### config.mk
export PLATFORM = asap7
export DESIGN_NAME = div_arbiter
export DESIGN_NICKNAME = d
export VERILOG_FILES = /design/src/rtl/div_pkg.sv /design/src/rtl/rr_arbiter.sv /design/src/rtl/div_arbiter.sv
export SDC_FILE = /design/constraint.sdc
export NUM_CORES = 1
export LEC_CHECK = 0
export BUFFER_PORTS_ARGS = -buffer_cell BUFx2_ASAP7_75t_R
export CAP_MARGIN = 25
export CORE_AREA = 0.8 0.8 10.8 11
export CORNER = TC
export CTS_CLUSTER_DIAMETER = 40
export DETAILED_ROUTE_END_ITERATION = 16
export DIE_AREA = 0 0 11.6 11.8
export PLACE_DENSITY = 0.69
export SYNTH_ARGS = -nofsm -noshare
export SYNTH_HDL_FRONTEND = slang
export SYNTH_SLANG_ARGS = --single-unit
### constraint.sdc
# times in ps, capacitances in fF
create_clock -name clk -period 400 [get_ports clk]
set_input_delay 20 -clock clk [delete_from_list [all_inputs] [get_ports clk]]
set_output_delay 20 -clock clk [all_outputs]
set_load 2 [all_outputs]
### src/rtl/div_pkg.sv
`default_nettype none
// ============================================================================
// Module      : div_pkg
// Description : Shared state encoding and constants for the divider arbiter.
// Revision    : 1.0 - initial release
// ============================================================================
package div_pkg;

  typedef enum logic [1:0] {
    ST_IDLE  = 2'd0,
    ST_ISSUE = 2'd1,
    ST_WAIT  = 2'd2,
    ST_RESP  = 2'd3
  } state_t;

  localparam int DIV_W = 8;
  localparam logic [DIV_W-1:0] DBZ_QUOTIENT = 8'hFF;

endpackage
`default_nettype wire

### src/rtl/rr_arbiter.sv
`default_nettype none
// ============================================================================
// Module      : rr_arbiter
// Description : Combinational round-robin pick: first asserted request at or
//               after ptr, searching upward with wrap.
// Revision    : 1.0 - initial release
// ============================================================================
module rr_arbiter #(
  parameter int N    = 4,
  parameter int ID_W = $clog2(N)
) (
  input  logic [N-1:0]    req,
  input  logic [ID_W-1:0] ptr,
  output logic [N-1:0]    gnt,
  output logic [ID_W-1:0] gnt_idx,
  output logic            gnt_vld
);

  function automatic logic [ID_W-1:0] rot_idx(input logic [ID_W-1:0] base, input int ofs);
    int s;
    s = int'(base) + ofs;
    if (s >= N) s = s - N;
    return ID_W'(s);
  endfunction

  always_comb begin
    gnt     = '0;
    gnt_idx = '0;
    gnt_vld = 1'b0;
    for (int i = 0; i < N; i++) begin
      if (!gnt_vld && req[rot_idx(ptr, i)]) begin
        gnt_vld               = 1'b1;
        gnt_idx               = rot_idx(ptr, i);
        gnt[rot_idx(ptr, i)]  = 1'b1;
      end
    end
  end

endmodule
`default_nettype wire

### src/rtl/div_arbiter.sv
`default_nettype none
// ============================================================================
// Module      : div_arbiter
// Description : Round-robin sequencer sharing one iterative 8-bit divider
//               among N requesters. Option macro: DIV_ARB_DBZ_BYPASS_EN.
// Revision    : 1.0 - initial release
// ============================================================================
module div_arbiter
  import div_pkg::*;
#(
  parameter int N    = 4,
  parameter int ID_W = $clog2(N)
) (
  input  logic                 clk,
  input  logic                 rst,
  input  logic [N-1:0]         req_valid,
  output logic [N-1:0]         req_ready,
  input  logic [N*DIV_W-1:0]   req_dividend,
  input  logic [N*DIV_W-1:0]   req_divisor,
  output logic                 rsp_valid,
  input  logic                 rsp_ready,
  output logic [ID_W-1:0]      rsp_id,
  output logic [DIV_W-1:0]     rsp_quotient,
  output logic [DIV_W-1:0]     rsp_remainder,
  output logic                 rsp_dbz,
  output logic                 div_strt,
  output logic [DIV_W-1:0]     div_dividend,
  output logic [DIV_W-1:0]     div_divisor,
  input  logic [DIV_W-1:0]     div_quotient,
  input  logic [DIV_W-1:0]     div_remainder,
  input  logic                 div_idle
);

  state_t            r_state;
  logic [ID_W-1:0]   r_ptr;
  logic [ID_W-1:0]   r_id;
  logic [DIV_W-1:0]  r_dividend;
  logic [DIV_W-1:0]  r_divisor;
  logic              r_first;
  logic              r_rsp_valid;
  logic [DIV_W-1:0]  r_rsp_q;
  logic [DIV_W-1:0]  r_rsp_r;
  logic              r_rsp_dbz;

  logic [N-1:0]      w_gnt;
  logic [ID_W-1:0]   w_gnt_idx;
  logic              w_gnt_vld;
  logic              w_grant;
  logic              w_dbz;

  rr_arbiter #(.N(N), .ID_W(ID_W)) u_rr (
    .req     (req_valid),
    .ptr     (r_ptr),
    .gnt     (w_gnt),
    .gnt_idx (w_gnt_idx),
    .gnt_vld (w_gnt_vld)
  );

  assign w_grant   = (r_state == ST_IDLE) && div_idle && w_gnt_vld;
  assign req_ready = w_grant ? w_gnt : '0;
  assign w_dbz     = (r_divisor == '0);

`ifdef DIV_ARB_DBZ_BYPASS_EN
  assign div_strt = (r_state == ST_ISSUE) && !w_dbz;
`else
  assign div_strt = (r_state == ST_ISSUE);
`endif

  assign div_dividend  = r_dividend;
  assign div_divisor   = r_divisor;
  assign rsp_valid     = r_rsp_valid;
  assign rsp_id        = r_id;
  assign rsp_quotient  = r_rsp_q;
  assign rsp_remainder = r_rsp_r;
  assign rsp_dbz       = r_rsp_dbz;

  always_ff @(posedge clk or posedge rst) begin
    if (rst) begin
      r_state     <= ST_IDLE;
      r_ptr       <= '0;
      r_id        <= '0;
      r_dividend  <= '0;
      r_divisor   <= '0;
      r_first     <= 1'b0;
      r_rsp_valid <= 1'b0;
      r_rsp_q     <= '0;
      r_rsp_r     <= '0;
      r_rsp_dbz   <= 1'b0;
    end else begin
      case (r_state)
        ST_IDLE: begin
          if (w_grant) begin
            r_dividend <= req_dividend[int'(w_gnt_idx)*DIV_W +: DIV_W];
            r_divisor  <= req_divisor[int'(w_gnt_idx)*DIV_W +: DIV_W];
            r_id       <= w_gnt_idx;
            r_ptr      <= (w_gnt_idx == ID_W'(N-1)) ? '0 : w_gnt_idx + 1'b1;
            r_state    <= ST_ISSUE;
          end
        end
        ST_ISSUE: begin
`ifdef DIV_ARB_DBZ_BYPASS_EN
          if (w_dbz) begin
            r_rsp_q     <= DBZ_QUOTIENT;
            r_rsp_r     <= r_dividend;
            r_rsp_dbz   <= 1'b1;
            r_rsp_valid <= 1'b1;
            r_state     <= ST_RESP;
          end else
`endif
          begin
            r_first <= 1'b1;
            r_state <= ST_WAIT;
          end
        end
        ST_WAIT: begin
          // First WAIT cycle still shows the divider's pre-start idle level
          r_first <= 1'b0;
          if (!r_first && div_idle) begin
            r_rsp_q     <= w_dbz ? DBZ_QUOTIENT : div_quotient;
            r_rsp_r     <= w_dbz ? r_dividend   : div_remainder;
            r_rsp_dbz   <= w_dbz;
            r_rsp_valid <= 1'b1;
            r_state     <= ST_RESP;
          end
        end
        ST_RESP: begin
          if (rsp_ready) begin
            r_rsp_valid <= 1'b0;
            r_state     <= ST_IDLE;
          end
        end
        default: r_state <= ST_IDLE;
      endcase
    end
  end

endmodule
`default_nettype wire

## Yosys cells after proc, flatten, opt, wreduce, memory -nomap -nowiden

Cells that the tools add are included.

| operators by class | value |
|---|---|
| add/sub/neg operators | 8 |
| magnitude comparators | 16 |
| equality and inequality tests | 7 |
| shifts and indexed selects | 2 |
| muxes and demuxes | 48 |
| bitwise logic cells | 3 |
| reduce and logical (&&, ||, !) cells | 22 |

Operator list:

| kind | number |
|---|---|
| $shiftx A32 B6 Y8 | 2 |
| $mux W2 | 16 |
| $lt A2 B3 Y1 const B | 8 |
| $mux W4 | 5 |
| $mux W8 | 2 |
| $mux W1 | 14 |
| $or A4 B4 Y4 | 3 |
| $logic_and A1 B1 Y1 | 10 |
| $ge A3 B3 Y1 const B | 3 |
| $bmux W1 S2 | 4 |
| $demux W1 S2 | 4 |
| $ge A2 B1 Y1 const B | 4 |
| $logic_not A8 Y1 | 1 |
| $pmux W2 S4 | 1 |
| $sub A2 B1 Y2 const B | 4 |
| $add A2 B2 Y3 const B | 2 |
| $eq A2 B2 Y1 const B | 3 |
| $ne A2 B2 Y1 const B | 3 |
| $reduce_and A3 Y1 | 2 |
| $logic_not A1 Y1 | 4 |
| $pmux W1 S2 | 2 |
| $reduce_and A2 Y1 | 2 |
| $reduce_bool A2 Y1 | 2 |
| $add A2 B1 Y3 const B | 1 |
| other kinds (4) | 4 |

| word-level totals | value |
|---|---|
| bits in registers | 41 |

## Longest topological paths before layout

Gate-level depths: netlist (run 1).

| logic depth | value |
|---|---|
| depth after elaboration | 21 |
| depth in mapped cells | 8 |
| gate-level depth less buffers | 6 |

## Modules after synthesis

Synthesis (run 1) repeated with hierarchy kept, for this count alone.

| second synthesis, totals | value |
|---|---|
| cell total of the unflattened synthesis | 333 |
| area, all modules | 51.015 sq um |

Modules (own cells, without submodules):

| module | instances | cells each | area an instance (sq um) |
|---|---|---|---|
| div_arbiter | 1 | 304 | 47.779 |
| rr_arbiter | 1 | 29 | 3.237 |

## Worst setup path after synthesis (run 1)

OpenSTA, ideal clock, no wires.

| path | value |
|---|---|
| path type | reg2reg |
| start | register r_ptr[1] |
| end | register r_divisor[0] (netlist: div_divisor[0]) |
| library setup time | 20.5 ps |
| arrival | 266.4 ps |
| required time | 379.5 ps |
| slack | 113.1 ps |
| cell stages (with the launch flop) | 9 |
| path buffers | 2 |
| period minus slack after synthesis | 286.9 ps |
| path through | DFFASRHQNx1 > BUFx6f > AND2x4 > AO21x2 > AOI221x1 > BUFx6f > AND2x4 > AO21x1 > AO221x2 |

| on the way | value |
|---|---|
| longest elaborated chain between the ends | 16 |
| elaborated cells between the ends (all ways) | 40 |

Ends and longest elaborated chain:

| what | RTL line | RTL |
|---|---|---|
| start: declaration | div_arbiter.sv:35 | `logic [ID_W-1:0] r_ptr;` |
| start signal: assignment | div_arbiter.sv:96 | `r_ptr <= (w_gnt_idx == ID_W'(N-1)) ? '0 : w_gnt_idx + 1'b1;` |
| parallel branches: the longest is 16 deep, another holds $add A2 B1 Y3 | n/a |  |
| end signal: assignment | div_arbiter.sv:94 | `r_divisor <= req_divisor[int'(w_gnt_idx)*DIV_W +: DIV_W];` |
| end: declaration | div_arbiter.sv:38 | `logic [DIV_W-1:0] r_divisor;` |

Parallel ways; which one is timed is not known. The select of a mux whose other input is x is not followed.
A chain may end at the register's enable or synchronous reset.

## Worst setup path in the final report (run 1)

| path | value |
|---|---|
| start | register r_ptr[1] |
| end | register r_divisor[7] (netlist: div_divisor[7]) |

The elaborated chain is that of the path after synthesis.

==> results of run 1 <==
[cells in the mapped netlist]
master       number  share of area, %
AND2x2           32               7.1
AND2x4           14               5.1
AND3x1            4              0.88
AND4x1            4               1.0
AO21x1           27               6.0
AO21x2            1              0.26
AO221x2          14               5.7
AO22x1            2              0.66
AO32x1            3              0.88
AOI21x1          11               3.2
AOI221x1          1              0.51
BUFx2             8               1.5
BUFx3             2              0.44
BUFx4f            1              0.29
BUFx5             1              0.29
BUFx6f            4               1.5
DFFASRHQNx1      41                39
INVx1            45               5.0
INVx2             1              0.15
INVx4             1              0.22
MAJx2             1              0.33
NAND2x1          17               3.8
NOR2x1            3              0.66
OA211x2           9               2.6
OA21x2           25               6.4
OA22x2            1              0.37
OAI21x1           7               2.1
OAI22x1           2              0.74
OR2x2             3              0.66
OR3x1            10               2.2
OR4x1             1              0.26
TIEHIx1           1              0.11
[registers in the layout, indices dropped and copies added (netlist names)]
signal and count:
div_dividend 8, rsp_valid 1, rsp_remainder 8, r_ptr 2
rsp_dbz 1, div_divisor 8, rsp_quotient 8, r_state 2
rsp_id 2, r_first 1
[kinds of logic after synthesis]
group | after synthesis | synth area share (%)
other | 1 | 0.110
AO/OA/AOI/OAI | 103 | 29.4
buffers and inverters | 63 | 9.30
adder cells (fa/ha/maj) | 1 | 0.331
flip-flops | 41 | 39.2
AND/OR/NAND/NOR | 88 | 21.7
[layout make-up]
class | instances | area, µm² | area share (%)
Multi-Input combinational cell | 192 | 20.4 | 37.4
Tap cell | 74 | 2.16 | 3.96
Inverter | 47 | 2.13 | 3.91
Timing Repair Buffer | 161 | 11.8 | 21.6
Sequential cell | 41 | 15.5 | 28.5
Clock inverter | 2 | 0.146 | 0.268
Clock buffer | 6 | 0.569 | 1.04
Tie cell | 41 | 1.79 | 3.29
[cells in the final DEF, fill, tap and decap left out]
cell type    instances
AND4x1               4
OAI22x1              2
OA211x2              9
NOR2x1               3
DFFASRHQNx1         41
INVx4                1
OR3x1               10
OA21x2              25
BUFx3                3
INVx2                2
AND2x2              32
OR4x1                1
TIEHIx1             41
AOI221x1             1
AND3x1               4
INVx3                2
AO32x1               3
AOI21x1             11
OAI21x1              7
INVx1               44
AO21x1              27
AO21x2               1
BUFx2              163
BUFx10               1
MAJx2                1
NAND2x1             17
OA22x2               1
OR2x2                3
AO22x1               2
AND2x4              14
AO221x2             14
[worst max-delay path: cells and delay by family, from the launching register on]
family / cells / cell delay (ps)
AOI/OAI and AO/OA: 4 / 161
DFF: 1 / 104
and+or+nand+nor: 2 / 80
[stage by stage]
stage | total power [mW] | util, % | setup slack (ps)
after CTS | 0.706 | 54.4 | 46.9
after global placement | 0.627 | 51.7 | 57.7
after detailed placement | 0.631 | 51.7 | 53.8
final | 0.704 | 54.6 | 44.5
after global routing | 0.732 | 54.6 | 32.0
after floorplan | 0.547 | - | 113
[power by group]
part | leakage (nW) | switching, mW | internal, mW
combinational | 31.9 | 0.190 | 0.205
sequential | 7.31 | 0.0410 | 0.200
clock | 0.801 | 0.0423 | 0.0253
total | 40.0 | 0.274 | 0.430
[routing by layer]
layer  part of all wire (%)  routed length (µm)  GRT usage (%)  vias to the layer above
M7                        0                   0              0                        -
M6                        0                   0              0                        0
M5                      8.3                  78           3.91                        0
M4                      8.8                  83           2.68                       81
M3                       46                 436           17.4                      222
M2                       36                 340           17.3                     1792
M1                        -                   -              -                     1347
[how the worst min path moves through the flow]
stage | endpoint | slack, ps | cells past startpoint
detailed placement | div_divisor[4]$_DFFE_PP0P_ | 47 | 3
CTS | r_state[0]$_DFFE_PP0P_ | 0.2 | 4
floorplan | div_dividend[0]$_DFFE_PP0P_ | 28 | 2
finish | rsp_valid$_DFFE_PP0P_ | -1 | 2
global placement | div_divisor[4]$_DFFE_PP0P_ | 46 | 3
global route | r_state[0]$_DFFE_PP0P_ | 0.07 | 4
[what timing repair did]
item                                   CTS  global route
setup endpoints to repair                0             0
endpoints found under the hold margin   19             2
hold buffers                            27             3
resized for setup                        0             0
==> key figures, run 1 <==
Logic synthesis
  – Synthesized area per cell: 0.134 µm²
  – Yosys reg bits: 41
  – Post-synthesis instance area: 39.7 µm²
  – Warnings from Yosys: 1
  – Post-Syn Instances: 297
  – Unique cell type count in the Yosys netlist: 32
  – Register area share after synthesis: 39.2%

Timing
  – Max-slew violations: 0
  – Final hold slack: -1.12 ps
  – Final period utilization: 88.9%
  – Slew @ Worst Pin: 180 ps
  – Sum Neg Setup Slack: 0 ps
  – Min cycle time layout: 356 ps
  – Fmax: 2.81 GHz
  – RSZ-0062 raised after global routing: false
  – Fin. Hold Viols: 2
  – Skew final: 7.43 ps
  – Slew margin rel.: 43.7%
  – Setup Viol. Count Final: 0

Finish
  – Final Cell Area: 54.5 µm²
  – Fin nets: 577
  – Area Overhead vs Synth: 37.4%
  – Share of post-route cells with drive strength above 1: 55.5%
  – Final cell count without fillers: 564
  – Filler Cell Count: 594
  – Diodes inserted: 0

GRT
  – Aggregate global-route resource usage: 8.40%
  – Remaining global-route overflow: 0
  – Vias in the first global route: 3488
  – Largest net degree at the start of global routing: 42
  – Global-route wire length before repair: 1510 µm

Critical path
  – Setup crit end: div_divisor[7]$_DFFE_PP0P_
  – Reg-to-reg endpoint: div_divisor[7]$_DFFE_PP0P_
  – Worst Path Required: 452 ps
  – Critical Path End Type: flip-flop
  – Cell repeated most along the worst path: AO221x2
  – Cell chain of the critical path: AND2x4, AO21x2, AO221x2, AND2x2, OA21x2, AO221x2
  – Crit path launch type: flip-flop
  – CP startpoint: r_ptr[1]$_DFFE_PP0P_
  – Crit path largest cell delay: 104 ps
  – Crit path DAT: 407 ps
  – Maximum fanout along the worst path: 33
  – Worst r2r path cells: 6
  – WS Path Type: reg2reg
  – R2r startpoint: r_ptr[1]$_DFFE_PP0P_
  – Slowest CP cell: DFFASRHQNx1
  – R2r setup slk: 44 ps

Route
  – DR iter-0 viols: 57
  – DR WL/cell: 1.66 µm
  – Drt total wl: 939 µm
  – Drt pass-1 iters: 4
  – Drc violations: 0
  – Antenna-violating nets left: 0
  – DR vias/cell: 6.10
  – Via count: 3442

Floorplan
  – Die Y: 11.8 µm
  – Initial Util: 39.7%
  – Die area: 137 µm²
  – Chip width: 11.6 µm
  – IO Count: 129
  – # rows: 37
  – Core area: 99.8 µm²

Clocking
  – Clock Pin Slew Worst Setup and Hold Paths: 43 ps
  – TritonCTS clock tree: done
  – Root buf cell: BUFx2
  – Total CTS buffers: 5
  – Later-pin clock latency in the skew report: 57 ps
  – # clock sinks: 41
  – H-tree depth: 2
  – Worst-case clock buffer depth: 2
  – Post-CTS Setup Bufs: 0

Placement
  – Post-DP Area: 51.6 µm²
  – GPL Wtd Cong: 0.596
  – Placed cells: 526
  – I/O Buffers: 128
  – HPWL Detailed: 736 µm

Outcome
  – Failing checks: negative hold slack
  – Outcome: finished with violations

Worst hold path
  – Hold Path Class: in2async

Job
  – Max-cap violations: 0

Power and ir drop
  – Cell leakage power: 40.0 nW
  – VDD IR max: 3320 µV
  – Power per Cell Area: 12900 mW/mm²
Power figures use the tool's default switching activity.
==> run 2: changes to the inputs <==
--- a/config.mk
+++ b/config.mk
@@ -13,6 +13,7 @@
 export DETAILED_ROUTE_END_ITERATION = 16
 export DIE_AREA = 0 0 11.6 11.8
 export PLACE_DENSITY = 0.69
+export RECOVER_POWER = 25
 export SYNTH_ARGS = -nofsm -noshare
 export SYNTH_HDL_FRONTEND = slang
 export SYNTH_SLANG_ARGS = --single-unit
==> run 2 against run 1 <==
Utilization barely moved. The flow finishes with violations (negative hold slack, max-slew violations). Final cell count unchanged. Sequential cell count unchanged. Die area is the same. Critical endpoint unchanged. Register-to-register slack about the same. Critical path type unchanged. Non-clock buffer count is the same.
==> key figures, run 2 (synthesis results as in run 1) <==
Timing
  – Max-slew violations: 42 (+42)
  – Setup Viol. Count Final: 0 (unchanged)
  – RSZ-0062 raised after global routing: false
  – Final hold slack: -0.301 ps (+0.821 ps)
  – Sum Neg Setup Slack: 0 ps (unchanged)
  – Fmax: 2.81 GHz (unchanged)
  – Final period utilization: 88.9% (unchanged)
  – Skew final: 7.43 ps (unchanged)
  – Slew @ Worst Pin: 352 ps (+172 ps)
  – Fin. Hold Viols: 1 (-1)
  – Min cycle time layout: 356 ps (unchanged)
  – Slew margin rel.: -9.97% (-54 points)

Job
  – Max-cap violations: 0 (unchanged)

Route
  – Drc violations: 0 (unchanged)
  – DR iter-0 viols: 57 (unchanged)
  – Wl on M2: 340 µm (unchanged)
  – M3 WL post-DR: 436 µm (unchanged)
  – DR WL/cell: 1.66 µm (unchanged)
  – Antenna-violating nets left: 0 (unchanged)
  – Via count: 3442 (unchanged)
  – M4 WL post-DR: 83 µm (unchanged)
  – Drt pass-1 iters: 4 (unchanged)
  – DR vias/cell: 6.10 (unchanged)
  – Drt total wl: 939 µm (unchanged)

Critical path
  – Slowest CP cell: DFFASRHQNx1
  – Crit path max-delay family: compound AO/OA/AOI/OAI gates
  – Worst Path Required: 452 ps (about the same)
  – Reg-to-reg endpoint: div_divisor[7]$_DFFE_PP0P_
  – Critical Path End Type: flip-flop
  – Crit path buffers/inverters: 0 (unchanged)
  – Maximum fanout along the worst path: 33 (unchanged)
  – Crit path largest cell delay: 104 ps (about the same)
  – Cell chain of the critical path: AND2x4, AO21x2, AO221x2, AND2x2, OA21x2, AO221x2
  – Crit path launch type: flip-flop
  – Worst r2r path cells: 6 (unchanged)
  – R2r setup slk: 44 ps (about the same)
  – R2r startpoint: r_ptr[1]$_DFFE_PP0P_
  – Cell repeated most along the worst path: AO221x2
  – Crit path DAT: 407 ps (about the same)
  – WS Path Type: reg2reg

Power and ir drop
  – Total power: 0.704 mW (about the same)
  – VDD IR max: 3320 µV (about the same)
  – Cell leakage power: 40.0 nW (about the same)
  – Power per Cell Area: 12900 mW/mm² (about the same)

GRT
  – Remaining global-route overflow: 0 (unchanged)
  – Vias in the first global route: 3488 (unchanged)
  – Global-route wire length before repair: 1510 µm (unchanged)
  – Aggregate global-route resource usage: 8.40% (unchanged)
  – Largest net degree at the start of global routing: 42 (unchanged)

Finish
  – Filler Cell Count: 595 (+0.17%)
  – Commonest cells after routing, fill and taps aside: BUFx2 (163), INVx1 (45), DFFASRHQNx1 (41), TIEHIx1 (41), AND2x2 (32)
  – Area Overhead vs Synth: 37.4% (about the same)
  – Diodes inserted: 0 (unchanged)
  – Final Cell Area: 54.5 µm² (about the same)
  – Share of post-route cells with drive strength above 1: 55.3% (-0.20 points)
  – Fin nets: 577 (unchanged)
  – Commonest non-fill, non-tap cell in the layout: BUFx2

Clocking
  – H-tree depth: 2 (unchanged)
  – Post-cts hold buffer count: 27 (unchanged)
  – Later-pin clock latency in the skew report: 57 ps (about the same)
  – # clock sinks: 41 (unchanged)
  – Worst-case clock buffer depth: 2 (unchanged)
  – Total CTS buffers: 5 (unchanged)
  – Clock Pin Slew Worst Setup and Hold Paths: 43 ps (about the same)
  – Post-CTS Setup Bufs: 0 (unchanged)
  – Root buf cell: BUFx2
  – CTS resizes: 0 (unchanged)
  – TritonCTS clock tree: done

Worst hold path
  – Critical hold path startpoint: div_idle
  – Worst Hold Depth: 4
  – Hold Path Class: in2reg
  – Hold endpoint: r_state[0]$_DFFE_PP0P_

Outcome
  – Outcome: finished with violations
  – Failing checks: negative hold slack, max-slew violations

Floorplan
  – IO Count: 129 (unchanged)
  – Core area: 99.8 µm² (unchanged)
  – # rows: 37 (unchanged)
  – Initial Util: 39.7% (unchanged)
  – Die area: 137 µm² (unchanged)
  – Chip width: 11.6 µm (unchanged)
  – Die Y: 11.8 µm (unchanged)

Placement
  – GPL Wtd Cong: 0.596 (unchanged)
  – HPWL Detailed: 736 µm (unchanged)
  – I/O Buffers: 128 (unchanged)
  – Post-DP Area: 51.6 µm² (unchanged)
## run 2: worst max-delay path by stage
stage	cells after the start	endpoint	startpoint
3_5_place_dp	6	div_dividend[3]$_DFFE_PP0P_	r_ptr[1]$_DFFE_PP0P_
2_1_floorplan	8	div_divisor[0]$_DFFE_PP0P_	r_ptr[1]$_DFFE_PP0P_
6_report	6	div_divisor[7]$_DFFE_PP0P_	r_ptr[1]$_DFFE_PP0P_
3_3_place_gp	6	div_divisor[7]$_DFFE_PP0P_	r_ptr[1]$_DFFE_PP0P_
5_1_grt	8	div_divisor[5]$_DFFE_PP0P_	r_ptr[1]$_DFFE_PP0P_
4_1_cts	6	div_divisor[7]$_DFFE_PP0P_	r_ptr[1]$_DFFE_PP0P_
## run 2: worst min-delay path, stage by stage
cell	delay, ps
BUFx2	17
INVx1	12
OAI22x1	10
AO21x1	20
## run 2: cell type report
type	count	area, µm²	area share [%]
clock buffer	6	0.569	1.04
inverter	47	2.11	3.88
tap	74	2.16	3.96
multi-input combinational	192	20.4	37.4
tie	41	1.79	3.29
sequential	41	15.5	28.5
timing repair buffer	161	11.8	21.6
clock inverter	2	0.146	0.268
## run 2: stage by stage
stage | worst slack [ps] | cells | utilization (%)
2_1_floorplan | 113 | 337 | -
3_3_place_gp | 57.7 | 526 | 51.7
3_5_place_dp | 53.8 | 526 | 51.7
4_1_cts | 46.9 | 561 | 54.4
5_1_grt | 32.0 | 564 | 54.6
6_report | 44.5 | 564 | 54.6
## run 2: layer usage
layer	up-vias	track usage, %	share of wire (%)
M3	222	17.4	46
M1	1347	-	-
M6	0	0	0
M5	0	3.91	8.3
M4	81	2.68	8.8
M7	-	0	0
M2	1792	17.3	36
## run 2: power breakdown
part	total, mW	switching (mW)	internal, mW
clock network	0.0676	0.0423	0.0253
logic	0.395	0.190	0.205
registers	0.241	0.0410	0.200
total	0.704	0.274	0.430
